### src/rtl/tm1638_key_mapper.sv
// tm1638_key_mapper: turns raw TM1638 key-scan words into a display image
// (segments + LEDs) in MIRROR / TOGGLE / COUNT mode. Each changed image is
// offered to the driver on a valid/ready handshake. All state updates on the
// falling edge of i_Clk; i_Rst is synchronous, active-high.
// Optional feature: define TM1638_KEYS_DEBOUNCE_EN to insert a per-key
// debouncer requiring DEBOUNCE_SAMPLES equal consecutive samples.

`ifdef TM1638_KEYS_DEBOUNCE_EN
// One key lane: tracks a candidate level and how many valid samples in a row
// agreed with it; reports the accepted level for this edge.
module tm1638_key_debounce #(
    parameter int SAMPLES = 3
) (
    input  logic i_Clk,
    input  logic i_Rst,
    input  logic i_Sample,
    input  logic i_Raw,
    input  logic i_Stable,
    output logic o_Stable_d
);
    logic       cand_q, cand_d;
    logic [3:0] cnt_q, cnt_d;

    // next candidate/count, and the level accepted on this sample
    always_comb begin
        cand_d     = cand_q;
        cnt_d      = cnt_q;
        o_Stable_d = i_Stable;
        if (i_Sample) begin
            if (i_Raw == cand_q) begin
                cnt_d = (cnt_q == 4'hF) ? cnt_q : cnt_q + 4'd1;
            end else begin
                cand_d = i_Raw;
                cnt_d  = 4'd1;
            end
            if (cnt_d >= 4'(SAMPLES)) o_Stable_d = cand_d;
        end
    end

    // candidate and run-length registers
    always_ff @(negedge i_Clk) begin
        if (i_Rst) begin
            cand_q <= 1'b0;
            cnt_q  <= 4'd0;
        end else begin
            cand_q <= cand_d;
            cnt_q  <= cnt_d;
        end
    end
endmodule
`endif

module tm1638_key_mapper #(
    parameter int NUM_GRIDS        = 8,
    parameter int SPI_READ_WIDTH   = 32,
    parameter int DEBOUNCE_SAMPLES = 3
) (
    input  logic                      i_Clk,
    input  logic                      i_Rst,
    input  logic [SPI_READ_WIDTH-1:0] i_Data,
    input  logic                      i_Data_Valid,
    input  logic [1:0]                i_Mode,
    input  logic                      i_Ready,
    output logic [NUM_GRIDS*8-1:0]    o_Segments,
    output logic [NUM_GRIDS-1:0]      o_Leds,
    output logic                      o_Valid
);
    localparam int STRIDE = SPI_READ_WIDTH / NUM_GRIDS;
    localparam logic [1:0] MODE_TOGGLE = 2'd1;
    localparam logic [1:0] MODE_COUNT  = 2'd2;

    typedef enum logic [1:0] {IDLE, APPLY, SEND} state_t;

    state_t                          state_q, state_d;
    logic [NUM_GRIDS-1:0]            raw_keys;
    logic [NUM_GRIDS-1:0]            stable_q, stable_d;
    logic [NUM_GRIDS-1:0]            pend_q, pend_d;     // presses not yet applied
    logic                            chg_q, chg_d;       // image needs refresh
    logic [NUM_GRIDS-1:0]            tog_q, tog_d;
    logic [NUM_GRIDS-1:0][3:0]       ctr_q, ctr_d;
    logic [1:0]                      mode_q, mode_d;
    logic [NUM_GRIDS-1:0][7:0]       seg_q, seg_d;
    logic [NUM_GRIDS-1:0]            led_q, led_d;
    logic                            valid_q, valid_d;

    // Only one bit per key slot of the scan word is meaningful.
    logic unused_data;
    assign unused_data = ^i_Data;

    for (genvar k = 0; k < NUM_GRIDS; k++) begin : g_tap
        assign raw_keys[k] = i_Data[k*STRIDE];
    end

`ifdef TM1638_KEYS_DEBOUNCE_EN
    for (genvar k = 0; k < NUM_GRIDS; k++) begin : g_db
        tm1638_key_debounce #(.SAMPLES(DEBOUNCE_SAMPLES)) u_db (
            .i_Clk      (i_Clk),
            .i_Rst      (i_Rst),
            .i_Sample   (i_Data_Valid),
            .i_Raw      (raw_keys[k]),
            .i_Stable   (stable_q[k]),
            .o_Stable_d (stable_d[k])
        );
    end
`else
    // Without debounce every fresh scan is taken at face value.
    logic unused_cfg;
    assign unused_cfg = (DEBOUNCE_SAMPLES != 0);
    assign stable_d   = i_Data_Valid ? raw_keys : stable_q;
`endif

    // 7-segment hex glyphs, bit0=a .. bit6=g, dp clear
    function automatic logic [7:0] hex_font(input logic [3:0] v);
        case (v)
            4'h0: hex_font = 8'h3F;  4'h1: hex_font = 8'h06;
            4'h2: hex_font = 8'h5B;  4'h3: hex_font = 8'h4F;
            4'h4: hex_font = 8'h66;  4'h5: hex_font = 8'h6D;
            4'h6: hex_font = 8'h7D;  4'h7: hex_font = 8'h07;
            4'h8: hex_font = 8'h7F;  4'h9: hex_font = 8'h6F;
            4'hA: hex_font = 8'h77;  4'hB: hex_font = 8'h7C;
            4'hC: hex_font = 8'h39;  4'hD: hex_font = 8'h5E;
            4'hE: hex_font = 8'h79;  default: hex_font = 8'h71;
        endcase
    endfunction

    // FSM next state, image build in APPLY, event accumulation, mode changes
    always_comb begin
        state_d = state_q;
        pend_d  = pend_q;
        chg_d   = chg_q;
        tog_d   = tog_q;
        ctr_d   = ctr_q;
        mode_d  = mode_q;
        seg_d   = seg_q;
        led_d   = led_q;
        valid_d = valid_q;

        unique case (state_q)
            IDLE: begin
                if (chg_q) state_d = APPLY;
            end
            APPLY: begin
                for (int k = 0; k < NUM_GRIDS; k++) begin
                    if (pend_q[k]) begin
                        if (mode_q == MODE_TOGGLE) tog_d[k] = ~tog_q[k];
                        if (mode_q == MODE_COUNT)  ctr_d[k] = ctr_q[k] + 4'd1;
                    end
                end
                for (int k = 0; k < NUM_GRIDS; k++) begin
                    case (mode_q)
                        MODE_TOGGLE: begin
                            led_d[k] = tog_d[k];
                            seg_d[k] = hex_font({3'd0, tog_d[k]});
                        end
                        MODE_COUNT: begin
                            led_d[k] = (ctr_d[k] != 4'd0);
                            seg_d[k] = hex_font(ctr_d[k]);
                        end
                        default: begin
                            led_d[k] = stable_q[k];
                            seg_d[k] = stable_q[k] ? (hex_font(4'(k)) | 8'h80) : 8'h00;
                        end
                    endcase
                end
                pend_d  = '0;
                chg_d   = 1'b0;
                valid_d = 1'b1;
                state_d = SEND;
            end
            SEND: begin
                if (i_Ready) begin
                    valid_d = 1'b0;
                    state_d = chg_q ? APPLY : IDLE;
                end
            end
            default: state_d = IDLE;
        endcase

        // new edges always land in the mask, even on the APPLY edge
        pend_d = pend_d | (stable_d & ~stable_q);
        if (stable_d != stable_q) chg_d = 1'b1;

        // mode switch restarts toggle/count state; shown at the next APPLY
        if (i_Mode != mode_q) begin
            mode_d = i_Mode;
            tog_d  = '0;
            ctr_d  = '0;
            chg_d  = 1'b1;
        end
    end

    // state registers
    always_ff @(negedge i_Clk) begin
        if (i_Rst) begin
            state_q  <= IDLE;
            stable_q <= '0;
            pend_q   <= '0;
            chg_q    <= 1'b0;
            tog_q    <= '0;
            ctr_q    <= '0;
            mode_q   <= 2'd0;
            seg_q    <= '0;
            led_q    <= '0;
            valid_q  <= 1'b0;
        end else begin
            state_q  <= state_d;
            stable_q <= stable_d;
            pend_q   <= pend_d;
            chg_q    <= chg_d;
            tog_q    <= tog_d;
            ctr_q    <= ctr_d;
            mode_q   <= mode_d;
            seg_q    <= seg_d;
            led_q    <= led_d;
            valid_q  <= valid_d;
        end
    end

    assign o_Segments = seg_q;
    assign o_Leds     = led_q;
    assign o_Valid    = valid_q;
endmodule
### config.mk
export PLATFORM = ihp-sg13g2
export DESIGN_NAME = tm1638_key_mapper
export DESIGN_NICKNAME = d
export VERILOG_FILES = /design/src/rtl/tm1638_key_mapper.sv
export SDC_FILE = /design/constraint.sdc
export NUM_CORES = 1
export LEC_CHECK = 0
export ABC_AREA = 1
export BUFFER_PORTS_ARGS = -buffer_cell sg13g2_buf_2
export CAP_MARGIN = 20
export CORE_MARGIN = 20
export CORE_UTILIZATION = 45
export CTS_BUF_LIST = sg13g2_buf_2
export DETAILED_ROUTE_END_ITERATION = 8
export PLACE_DENSITY = 0.65
export SLEW_MARGIN = 10
export SYNTH_ARGS = -nofsm -noshare
export SYNTH_HDL_FRONTEND = slang
export SYNTH_HIERARCHICAL = 1
export SYNTH_SLANG_ARGS = --single-unit
### constraint.sdc
create_clock -name i_Clk -period 3.3 [get_ports i_Clk]
set_clock_uncertainty 0.15 [all_clocks]
set_input_delay 0 -clock i_Clk [delete_from_list [all_inputs] [get_ports i_Clk]]
set_output_delay 0 -clock i_Clk [all_outputs]
set_load 0.005 [all_outputs]
==> summary.txt, run 1 <==
Power
  • Peak supply drop: 0.00363 V
  • PD cells: 210 nW/um^2
  • P_sw: 891 uW
  • LEAKAGE: 0.927 uW
  • Internal power: 2840 uW
  • Clock Power Share: 28.6%
  • Gate power share: 8.7%
  • Switching Fraction: 23.9%
  • Sequential power share: 62.7%

STA
  • Slew headroom: 84.0%
  • Final Setup Violations: 0
  • Max-slew violation total from the final report: 0
  • RSZ-0062 raised after global routing: no
  • Fin. Hold Viols: 0
  • Sum Neg Setup Slack: 0 ns
  • Max-fanout violation count: 1
  • Worst hold slack: 0.153 ns
  • Worst slew pin tran: 0.401 ns

Global route
  • GRT overflow: 0
  • First-pass GRT wire length: 50.4 mm
  • Total Routing Usage GR: 8.73%
  • Largest net degree at the start of global routing: 17
  • Initial antenna violation count: 0
  • Vias in the first global route: 8364

Detailed routing
  • First-pass detailed-route iteration total: 4
  • Routed wl Metal3: 15.0 mm
  • Detailed Route WL: 31.7 mm
  • Vias per cell: 5.32
  • Initial DRC count: 384
  • Avg WL per Cell: 20.9 um
  • Metal2 Routed Length: 16.0 mm
  • Vias: 8086
  • Metal4 wire length: 686 um
  • Final antenna-violating net count: 0
  • DRC viols: 0

Worst setup path
  • CP Class: register to primary output
  • Worst-path cell chain: buf_2
  • Critical path fanouts, max: 2
  • Critical path arrival: 2.40 ns
  • CP peak stage delay: 0.21 ns
  • Crit end category: primary output
  • CP max stage cell: dfrbpq_1
  • WP buf/inv: 1
  • Delay-heaviest family, CP: flip-flops
  • CP startpoint kind: register
  • Required @ worst endpoint: 3.15 ns

Logic synthesis
  • Post-synthesis sequential area ratio: 44.4%
  • Yosys reg bits: 134
  • Avg Cell Area, Syn: 13.5 um^2
  • Unique masters post-synth: 34
  • Post-Synthesis Cells: 1093
  • Ys Warns: 3
  • Cell area after synthesis: 14800 um^2

Clock tree
  • Insertion delay to the later sink of the worst-skew pair: 0.45 ns
  • Clk buf depth: 3
  • Hold-fix buffers, CTS: 0
  • Postcts setup bufs: 0
  • Htree depth: 5
  • Total CTS buffers: 49
  • TritonCTS clock tree: done
  • Post-cts sizing count: 0
  • Root Buffer: buf_2
  • Clock transition at the registers of the reported paths: 0.03 ns
  • Total clock sinks: 134

Place
  • Final GP Congestion: 0.497
  • Post-detail-place hpwl: 24.3 mm
  • Post-DP Area: 16600 um^2
  • IO Port Bufs: 86

Floorplanning
  • Ports: 111
  • Initial core utilization: 46.0%
  • Num tapcells: 0
  • Full die area: 49000 um^2
  • Chip width: 221 um
  • CORE AREA: 32100 um^2
  • Die Y: 221 um
  • # rows: 47

Run
  • Number of max-cap violations: 0

Final layout
  • Multi-input gate area: 7140 um^2
  • Commonest non-fill, non-tap cell in the layout: inv_1
  • Diode count: 0
  • Most frequent cells in the layout: inv_1, nand2_1, a21oi_1
  • Non-Filler Cell Area, Final: 17800 um^2
  • Util after Layout: 55.3%
  • Synthesis-to-layout area growth: 20.3%
  • Fillers: 2021
  • Share of layout cells above drive strength 1: 14.0%
  • Reg area: 6560 um^2
  • Final #Nets: 1553

Min path
  • Worst hold-check path type: register to register

Outcome
  • Failing checks: max-fanout violations
  • Status: finished, violations left
-- kinds of logic after synthesis --
logic type / count (synthesis) / synth area share, %
flip-flops: 134 / 44.4
other: 1 / 0.0491
AND/OR/NAND/NOR: 482 / 27.3
buffers and inverters: 154 / 7.29
AO/OA/AOI/OAI: 302 / 19.0
XOR/XNOR: 20 / 1.96
-- cell usage after synthesis (all sizes together) --
master	number	share of area, %
nand2	202	11
a21oi	168	11
dfrbpq	134	44
nor2	129	6.7
o21ai	126	7.7
inv	96	3.9
nand3	66	4.0
buf	58	3.4
nand2b	25	1.6
nor3	20	1.3
nand4	14	1.0
nor2b	14	0.86
xor2	12	1.2
xnor2	8	0.79
nand3b	6	0.52
a221oi	4	0.39
nor4	3	0.22
a21o	2	0.17
a22oi	2	0.15
and2	2	0.12
or2	1	0.061
tiehi	1	0.049
-- per-layer routing --
layer / vias to the layer above / share of wire, % / GRT usage, %
Metal1: 4433 / - / -
Metal2: 3533 / 50 / 19.8
Metal3: 120 / 47 / 15.3
Metal4: 0 / 2.2 / 0.272
Metal5: - / 0 / 0
-- registers in the layout, summed over array words and instances (netlist names) --
name        cells
o_Segments     64
stable_q        8
o_Leds          8
tog_q           8
pend_q          8
mode_q          2
chg_q           1
ctr_q          32
state_q         2
o_Valid         1
-- tightest hold or removal path, cell delays in order, from the launching register on --
cell,delay [ns]
dfrbpq_1,0.17
nand2_1,0.04
a21oi_1,0.05
-- area by class of cell --
class                   instances  share of cell area, %
tie cells                     134                   5.47
clock inverters               140                   4.28
repair buffers                163                   7.54
clock buffers                  49                   2.50
inverters                      95                   3.19
multi-input cells             804                   40.1
flip-flops and latches        134                   36.9
-- per-stage QoR --
stage          cells  power [uW]  setup slack [ns]
2_1_floorplan   1226        2730             0.776
3_3_place_gp    1331        2850             0.410
3_5_place_dp    1331        2860             0.365
4_1_cts         1519        3730             0.711
5_1_grt         1519        3960             0.640
6_report        1519        3730             0.746
-- power by group through the flow --
stage	Combinational [uW]	Sequential (uW)	Clock [uW]
after floorplan	208	2350	174
after global placement	321	2360	174
after detailed placement	324	2360	174
after CTS	326	2340	1060
after global routing	370	2340	1240
final	324	2340	1070
-- path summary, 6_finish.rpt --
kind | start | end | slack [ns] | cells after the start
worst min-delay path | o_Segments[62] | o_Segments[62] | 0.15 | 2
worst min register to register | o_Segments[62] | o_Segments[62] | 0.15 | 2
worst max register to register | mode_q[1] | o_Segments[59] | 1.09 | 12
worst max-delay path | o_Segments[18] | o_Segments[18] | 0.75 | 1
No activity file was read; power rests on OpenSTA's default activity.
==> run 2, diff against run 1 <==
PLACE_DENSITY = 0.68   (was 0.65)
clock period = 2.3 ns   (was 3.3 ns; I/O delays follow)
==> summary.txt, run 2 (synthesized netlist as in run 1, its figures left out) <==
Worst setup path
  • Worst-path cell chain: buf_2
  • CP Class: register to primary output
  • CP peak stage delay: 0.21 ns (about the same)
  • Critical path fanouts, max: 2 (unchanged)
  • Reg2reg setup slack: 0.25 ns (-0.84 ns)
  • Delay-heaviest family, CP: flip-flops
  • Worst reg2reg startpoint: mode_q[1]
  • CP max stage cell: dfrbpq_1
  • Crit end category: primary output
  • Critical path arrival: 1.91 ns (-0.49 ns)
  • WP buf/inv: 1 (unchanged)
  • Reg2Reg Depth: 11 (-1)
  • Required @ worst endpoint: 2.15 ns (-1.00 ns)
  • CP startpoint kind: register
  • Crit Reg-Reg Endpoint: o_Segments[25]

Power
  • Switching Fraction: 24.1% (+0.25 points)
  • Clock Power Share: 28.8% (+0.2 points)
  • Internal power: 4080 uW (+44%)
  • PD cells: 300 nW/um^2 (+43%)
  • PnR Total Power: 5380 uW (+44%)
  • Gate power share: 8.9% (+0.2 points)
  • LEAKAGE: 0.928 uW (about the same)
  • Peak supply drop: 0.00694 V (+91%)
  • P_sw: 1300 uW (+46%)
  • Sequential power share: 62.3% (-0.4 points)

Final layout
  • Share of layout cells above drive strength 1: 14.7% (+0.79 points)
  • Most frequent cells in the layout: inv_1, nand2_1, a21oi_1
  • Fin cells: 1533 (+0.92%)
  • Diode count: 0 (unchanged)
  • Final #Nets: 1567 (+0.90%)
  • Max FFs per register: 64 (unchanged)
  • Synthesis-to-layout area growth: 21.5%
  • Util after Layout: 55.9% (+0.55 points)
  • Commonest non-fill, non-tap cell in the layout: inv_1

Clock tree
  • Root Buffer: buf_2
  • Postcts setup bufs: 0 (unchanged)
  • Clock transition at the registers of the reported paths: 0.03 ns (about the same)
  • Htree depth: 5 (unchanged)
  • Clk buf depth: 3 (unchanged)
  • TritonCTS clock tree: done
  • Total clock sinks: 134 (unchanged)
  • Total CTS buffers: 49 (unchanged)
  • Hold-fix buffers, CTS: 0 (unchanged)
  • Post-cts sizing count: 0 (unchanged)
  • Insertion delay to the later sink of the worst-skew pair: 0.45 ns (about the same)

STA
  • Final Setup Violations: 0 (unchanged)
  • Fmax: 487 MHz
  • Fin worst setup slack: 0.241 ns (-0.505 ns)
  • Worst slew pin tran: 0.461 ns (+0.0606 ns)
  • Sum Neg Setup Slack: 0 ns (unchanged)
  • Slew headroom: 81.6% (-2.4 points)
  • Period minus WS final: 2.06 ns
  • Fin crit share: 89.5%
  • Max-fanout violation count: 1 (unchanged)
  • Fin. Hold Viols: 0 (unchanged)
  • Max-slew violation total from the final report: 0 (unchanged)
  • RSZ-0062 raised after global routing: no

Floorplanning
  • CORE AREA: 32100 um^2 (unchanged)
  • Num tapcells: 0 (unchanged)
  • Chip width: 221 um (unchanged)
  • # rows: 47 (unchanged)
  • Initial core utilization: 46.0% (unchanged)
  • Ports: 111 (unchanged)
  • Die Y: 221 um (unchanged)
  • Full die area: 49000 um^2 (unchanged)

Detailed routing
  • Avg WL per Cell: 20.8 um (-0.24%)
  • Vias: 8112 (+0.32%)
  • Final antenna-violating net count: 0 (unchanged)
  • First-pass detailed-route iteration total: 4 (unchanged)
  • DRC viols: 0 (unchanged)
  • Vias per cell: 5.29 (-0.59%)
  • Detailed Route WL: 31.9 mm (+0.68%)
  • Initial DRC count: 450 (+17%)

Place
  • Dpl ws: 0.0690 ns (-0.296 ns)
  • Post-detail-place hpwl: 24.5 mm (+0.72%)
  • IO Port Bufs: 86 (unchanged)
  • Final GP Congestion: 0.502 (+0.84%)
  • # placed instances: 1345 (+1.1%)

Min path
  • Worst hold-check path type: register to register
  • Hold Crit Endpoint: state_q[0]
  • Hold path depth: 1 (-1)
  • Hold path startpoint: state_q[0]

Global route
  • Initial antenna violation count: 0 (unchanged)
  • GRT overflow: 0 (unchanged)
  • Total Routing Usage GR: 8.68% (-0.050 points)
  • Largest net degree at the start of global routing: 17 (unchanged)
  • Vias in the first global route: 8160 (-2.4%)
  • First-pass GRT wire length: 50.0 mm (-0.76%)

Outcome
  • Status: finished, violations left
  • Failing checks: max-fanout violations

Run
  • Number of max-cap violations: 0 (unchanged)
-- run 2: cell types whose count changed in the layout (fill, tap and decap cells not counted) --
cell	delta
buf_8	+3
buf_4	+1
buf_2	+10
-- run 2: area by class of cell --
class,count,area [um^2]
Inverter,95,568
Timing Repair Buffer,177,1520
Sequential cell,134,6560
Clock inverter,140,762
Fill cell,1967,14200
Tie cell,134,973
Multi-Input combinational cell,804,7140
Clock buffer,49,445
-- run 2: worst max path at each step --
stage                          end          from  depth (start not counted)
detailed placement        ctr_q[2]     i_Mode[0]                          8
CTS                      o_Leds[2]     o_Leds[2]                          1
finish                   o_Leds[2]     o_Leds[2]                          1
global placement          ctr_q[6]     i_Mode[0]                          8
global route        o_Segments[25]     mode_q[1]                         11
floorplan                    chg_q  i_Data_Valid                          6
-- run 2: power groups by stage --
stage | Sequential (uW) | Combinational (uW) | Clock [uW]
after floorplan | 3370 | 298 | 250
after global placement | 3380 | 471 | 250
after detailed placement | 3380 | 476 | 250
after CTS | 3360 | 478 | 1540
after global routing | 3360 | 540 | 1780
final | 3350 | 477 | 1550
-- run 2: through the flow --
stage          hold slack (ns)  cell area (um^2)
6_report                 0.139             18000
5_1_grt                  0.166             18000
4_1_cts                  0.143             18000
3_5_place_dp             0.134             16800
3_3_place_gp             0.134             16800
2_1_floorplan            0.110             15800
-- run 2: metal layers --
metal / part of all wire (%) / GRT usage, % / routed length, um / vias up
Metal5: 0 / 0 / 0 / -
Metal4: 2.3 / 0 / 724 / 0
Metal3: 46 / 14.7 / 14700 / 126
Metal2: 52 / 20.6 / 16500 / 3510
Metal1: - / - / - / 4476
==> run 3, diff against run 2 <==
PLACE_DENSITY = unset   (was 0.68)
PLACE_DENSITY_LB_ADDON = 0.12   (was unset)
==> summary.txt, run 3 (synthesized netlist as in run 1, its figures left out) <==
Outcome
  • Status: finished, violations left
  • Failing checks: max-fanout violations

Worst setup path
  • Critical path fanouts, max: 7 (+5)
  • CP Class: register to register
  • Crit end category: register
  • CP startpoint kind: register
  • Critical path arrival: 3.38 ns (+1.47 ns)
  • Required @ worst endpoint: 3.62 ns (+1.47 ns)

Clock tree
  • Hold-fix buffers, CTS: 0 (unchanged)
  • Total clock sinks: 134 (unchanged)
  • Clk buf depth: 3 (unchanged)
  • Post-cts sizing count: 0 (unchanged)
  • Postcts setup bufs: 0 (unchanged)
  • Clock transition at the registers of the reported paths: 0.03 ns (about the same)
  • Insertion delay to the later sink of the worst-skew pair: 0.46 ns (about the same)
  • Root Buffer: buf_2
  • Htree depth: 5 (unchanged)
  • Total CTS buffers: 49 (unchanged)
  • TritonCTS clock tree: done

STA
  • Fin worst setup slack: 0.240 ns (-0.00128 ns)
  • Worst slew pin tran: 0.325 ns (-0.137 ns)
  • Fin crit share: 89.6% (about the same)
  • Fin. Hold Viols: 0 (unchanged)
  • Max-fanout violation count: 1 (unchanged)
  • Slew headroom: 87.1% (+5.5 points)
  • Period minus WS final: 2.06 ns (+0.00128 ns)
  • Sum Neg Setup Slack: 0 ns (unchanged)
  • Final Setup Violations: 0 (unchanged)
  • RSZ-0062 raised after global routing: no
  • Max-slew violation total from the final report: 0 (unchanged)
  • Fmax: 485 MHz (-0.35%)

Detailed routing
  • Routed wl Metal3: 14.8 mm (+0.59%)
  • DRC viols: 0 (unchanged)
  • Initial DRC count: 359 (-20%)
  • Vias per cell: 5.30 (+0.13%)
  • Detailed Route WL: 32.0 mm (+0.33%)
  • Final antenna-violating net count: 0 (unchanged)
  • Vias: 8101 (-0.14%)
  • Metal4 wire length: 513 um (-29%)
  • First-pass detailed-route iteration total: 4 (unchanged)
  • Metal2 Routed Length: 16.7 mm (+1.4%)
  • Avg WL per Cell: 20.9 um (+0.59%)

Power
  • Peak supply drop: 0.00663 V (-4.5%)
  • LEAKAGE: 0.925 uW (-0.34%)
  • PD cells: 299 nW/um^2 (-0.18%)

Place
  • IO Port Bufs: 86 (unchanged)
  • Post-DP Area: 16700 um^2 (-0.41%)
  • Final GP Congestion: 0.493 (-1.8%)
  • Dpl ws: 0.0273 ns (-0.0418 ns)
  • # placed instances: 1341 (-0.30%)
  • Post-detail-place hpwl: 24.4 mm (-0.14%)

Run
  • Number of max-cap violations: 0 (unchanged)

Floorplanning
  • Chip width: 221 um (unchanged)
  • Full die area: 49000 um^2 (unchanged)
  • Num tapcells: 0 (unchanged)
  • Die Y: 221 um (unchanged)
  • Initial core utilization: 46.0% (unchanged)
  • Ports: 111 (unchanged)
  • # rows: 47 (unchanged)
  • CORE AREA: 32100 um^2 (unchanged)

Final layout
  • Reg area: 6560 um^2 (unchanged)
  • Diode count: 0 (unchanged)
  • Fin cells: 1529 (-0.26%)
  • Commonest non-fill, non-tap cell in the layout: inv_1
  • Fillers: 2006 (+2.0%)
  • Max FFs per register: 64 (unchanged)
  • Non-Filler Cell Area, Final: 17900 um^2 (-0.38%)
  • Most frequent cells in the layout: inv_1, nand2_1, a21oi_1
  • Synthesis-to-layout area growth: 21.0%
  • Final #Nets: 1563 (-0.26%)
  • Share of layout cells above drive strength 1: 14.7% (-0.027 points)
  • Multi-input gate area: 7140 um^2 (unchanged)

Global route
  • Vias in the first global route: 8248 (+1.1%)
  • Total Routing Usage GR: 8.75% (+0.066 points)
  • Largest net degree at the start of global routing: 17 (unchanged)
  • Initial antenna violation count: 0 (unchanged)
  • First-pass GRT wire length: 50.3 mm (+0.52%)
  • GRT overflow: 0 (unchanged)

Min path
  • Worst hold-check path type: register to register
[run 3: report_power, final]
| group | switching, uW | internal [uW] | total [uW] |
|---|---|---|---|
| sequential | 50.8 | 3300 | 3350 |
| clock | 918 | 608 | 1530 |
| combinational | 303 | 169 | 473 |
[run 3: critical path, stage by stage, from the launching register on]
cell	delay (ns)
dfrbpq_1	0.33
nand2_1	0.27
buf_2	0.20
buf_2	0.12
nor3_1	0.12
nand2_1	0.08
nand2b_1	0.07
nand2_2	0.13
inv_2	0.09
nand2_1	0.08
a21oi_1	0.08
nor2_1	0.05
a21oi_1	0.10
nor2_1	0.05
[run 3: per-layer routing]
metal   track usage [%]  vias up  part of all wire (%)
Metal5                0        -                     0
Metal3             14.9      124                    46
Metal2             20.7     3520                    52
Metal4                0        0                   1.6
Metal1                -     4457                     -
[run 3: worst paths after layout]
kind | start | to | slack [ns] | cells after the start
hold reg to reg | o_Segments[62] | o_Segments[62] | 0.16 | 2
setup reg to reg | mode_q[1] | o_Segments[0] | 0.24 | 13
setup / recovery | mode_q[1] | o_Segments[0] | 0.24 | 13
hold / removal | o_Segments[62] | o_Segments[62] | 0.16 | 2
[run 3: stage by stage]
| stage | util, % | total power, uW | hold slack, ns |
|---|---|---|---|
| floorplan | - | 3920 | 0.110 |
| global placement | 51.9 | 4100 | 0.135 |
| detailed placement | 51.9 | 4100 | 0.150 |
| CTS | 55.7 | 5350 | 0.159 |
| global route | 55.7 | 5670 | 0.169 |
| finish | 55.7 | 5350 | 0.157 |
[run 3: area by class of cell]
| type | instances | area share (%) |
|---|---|---|
| Tie cell | 134 | 5.43 |
| Sequential cell | 134 | 36.7 |
| Clock inverter | 140 | 4.26 |
| Timing Repair Buffer | 173 | 8.09 |
| Clock buffer | 49 | 2.48 |
| Multi-Input combinational cell | 804 | 39.9 |
| Inverter | 95 | 3.17 |
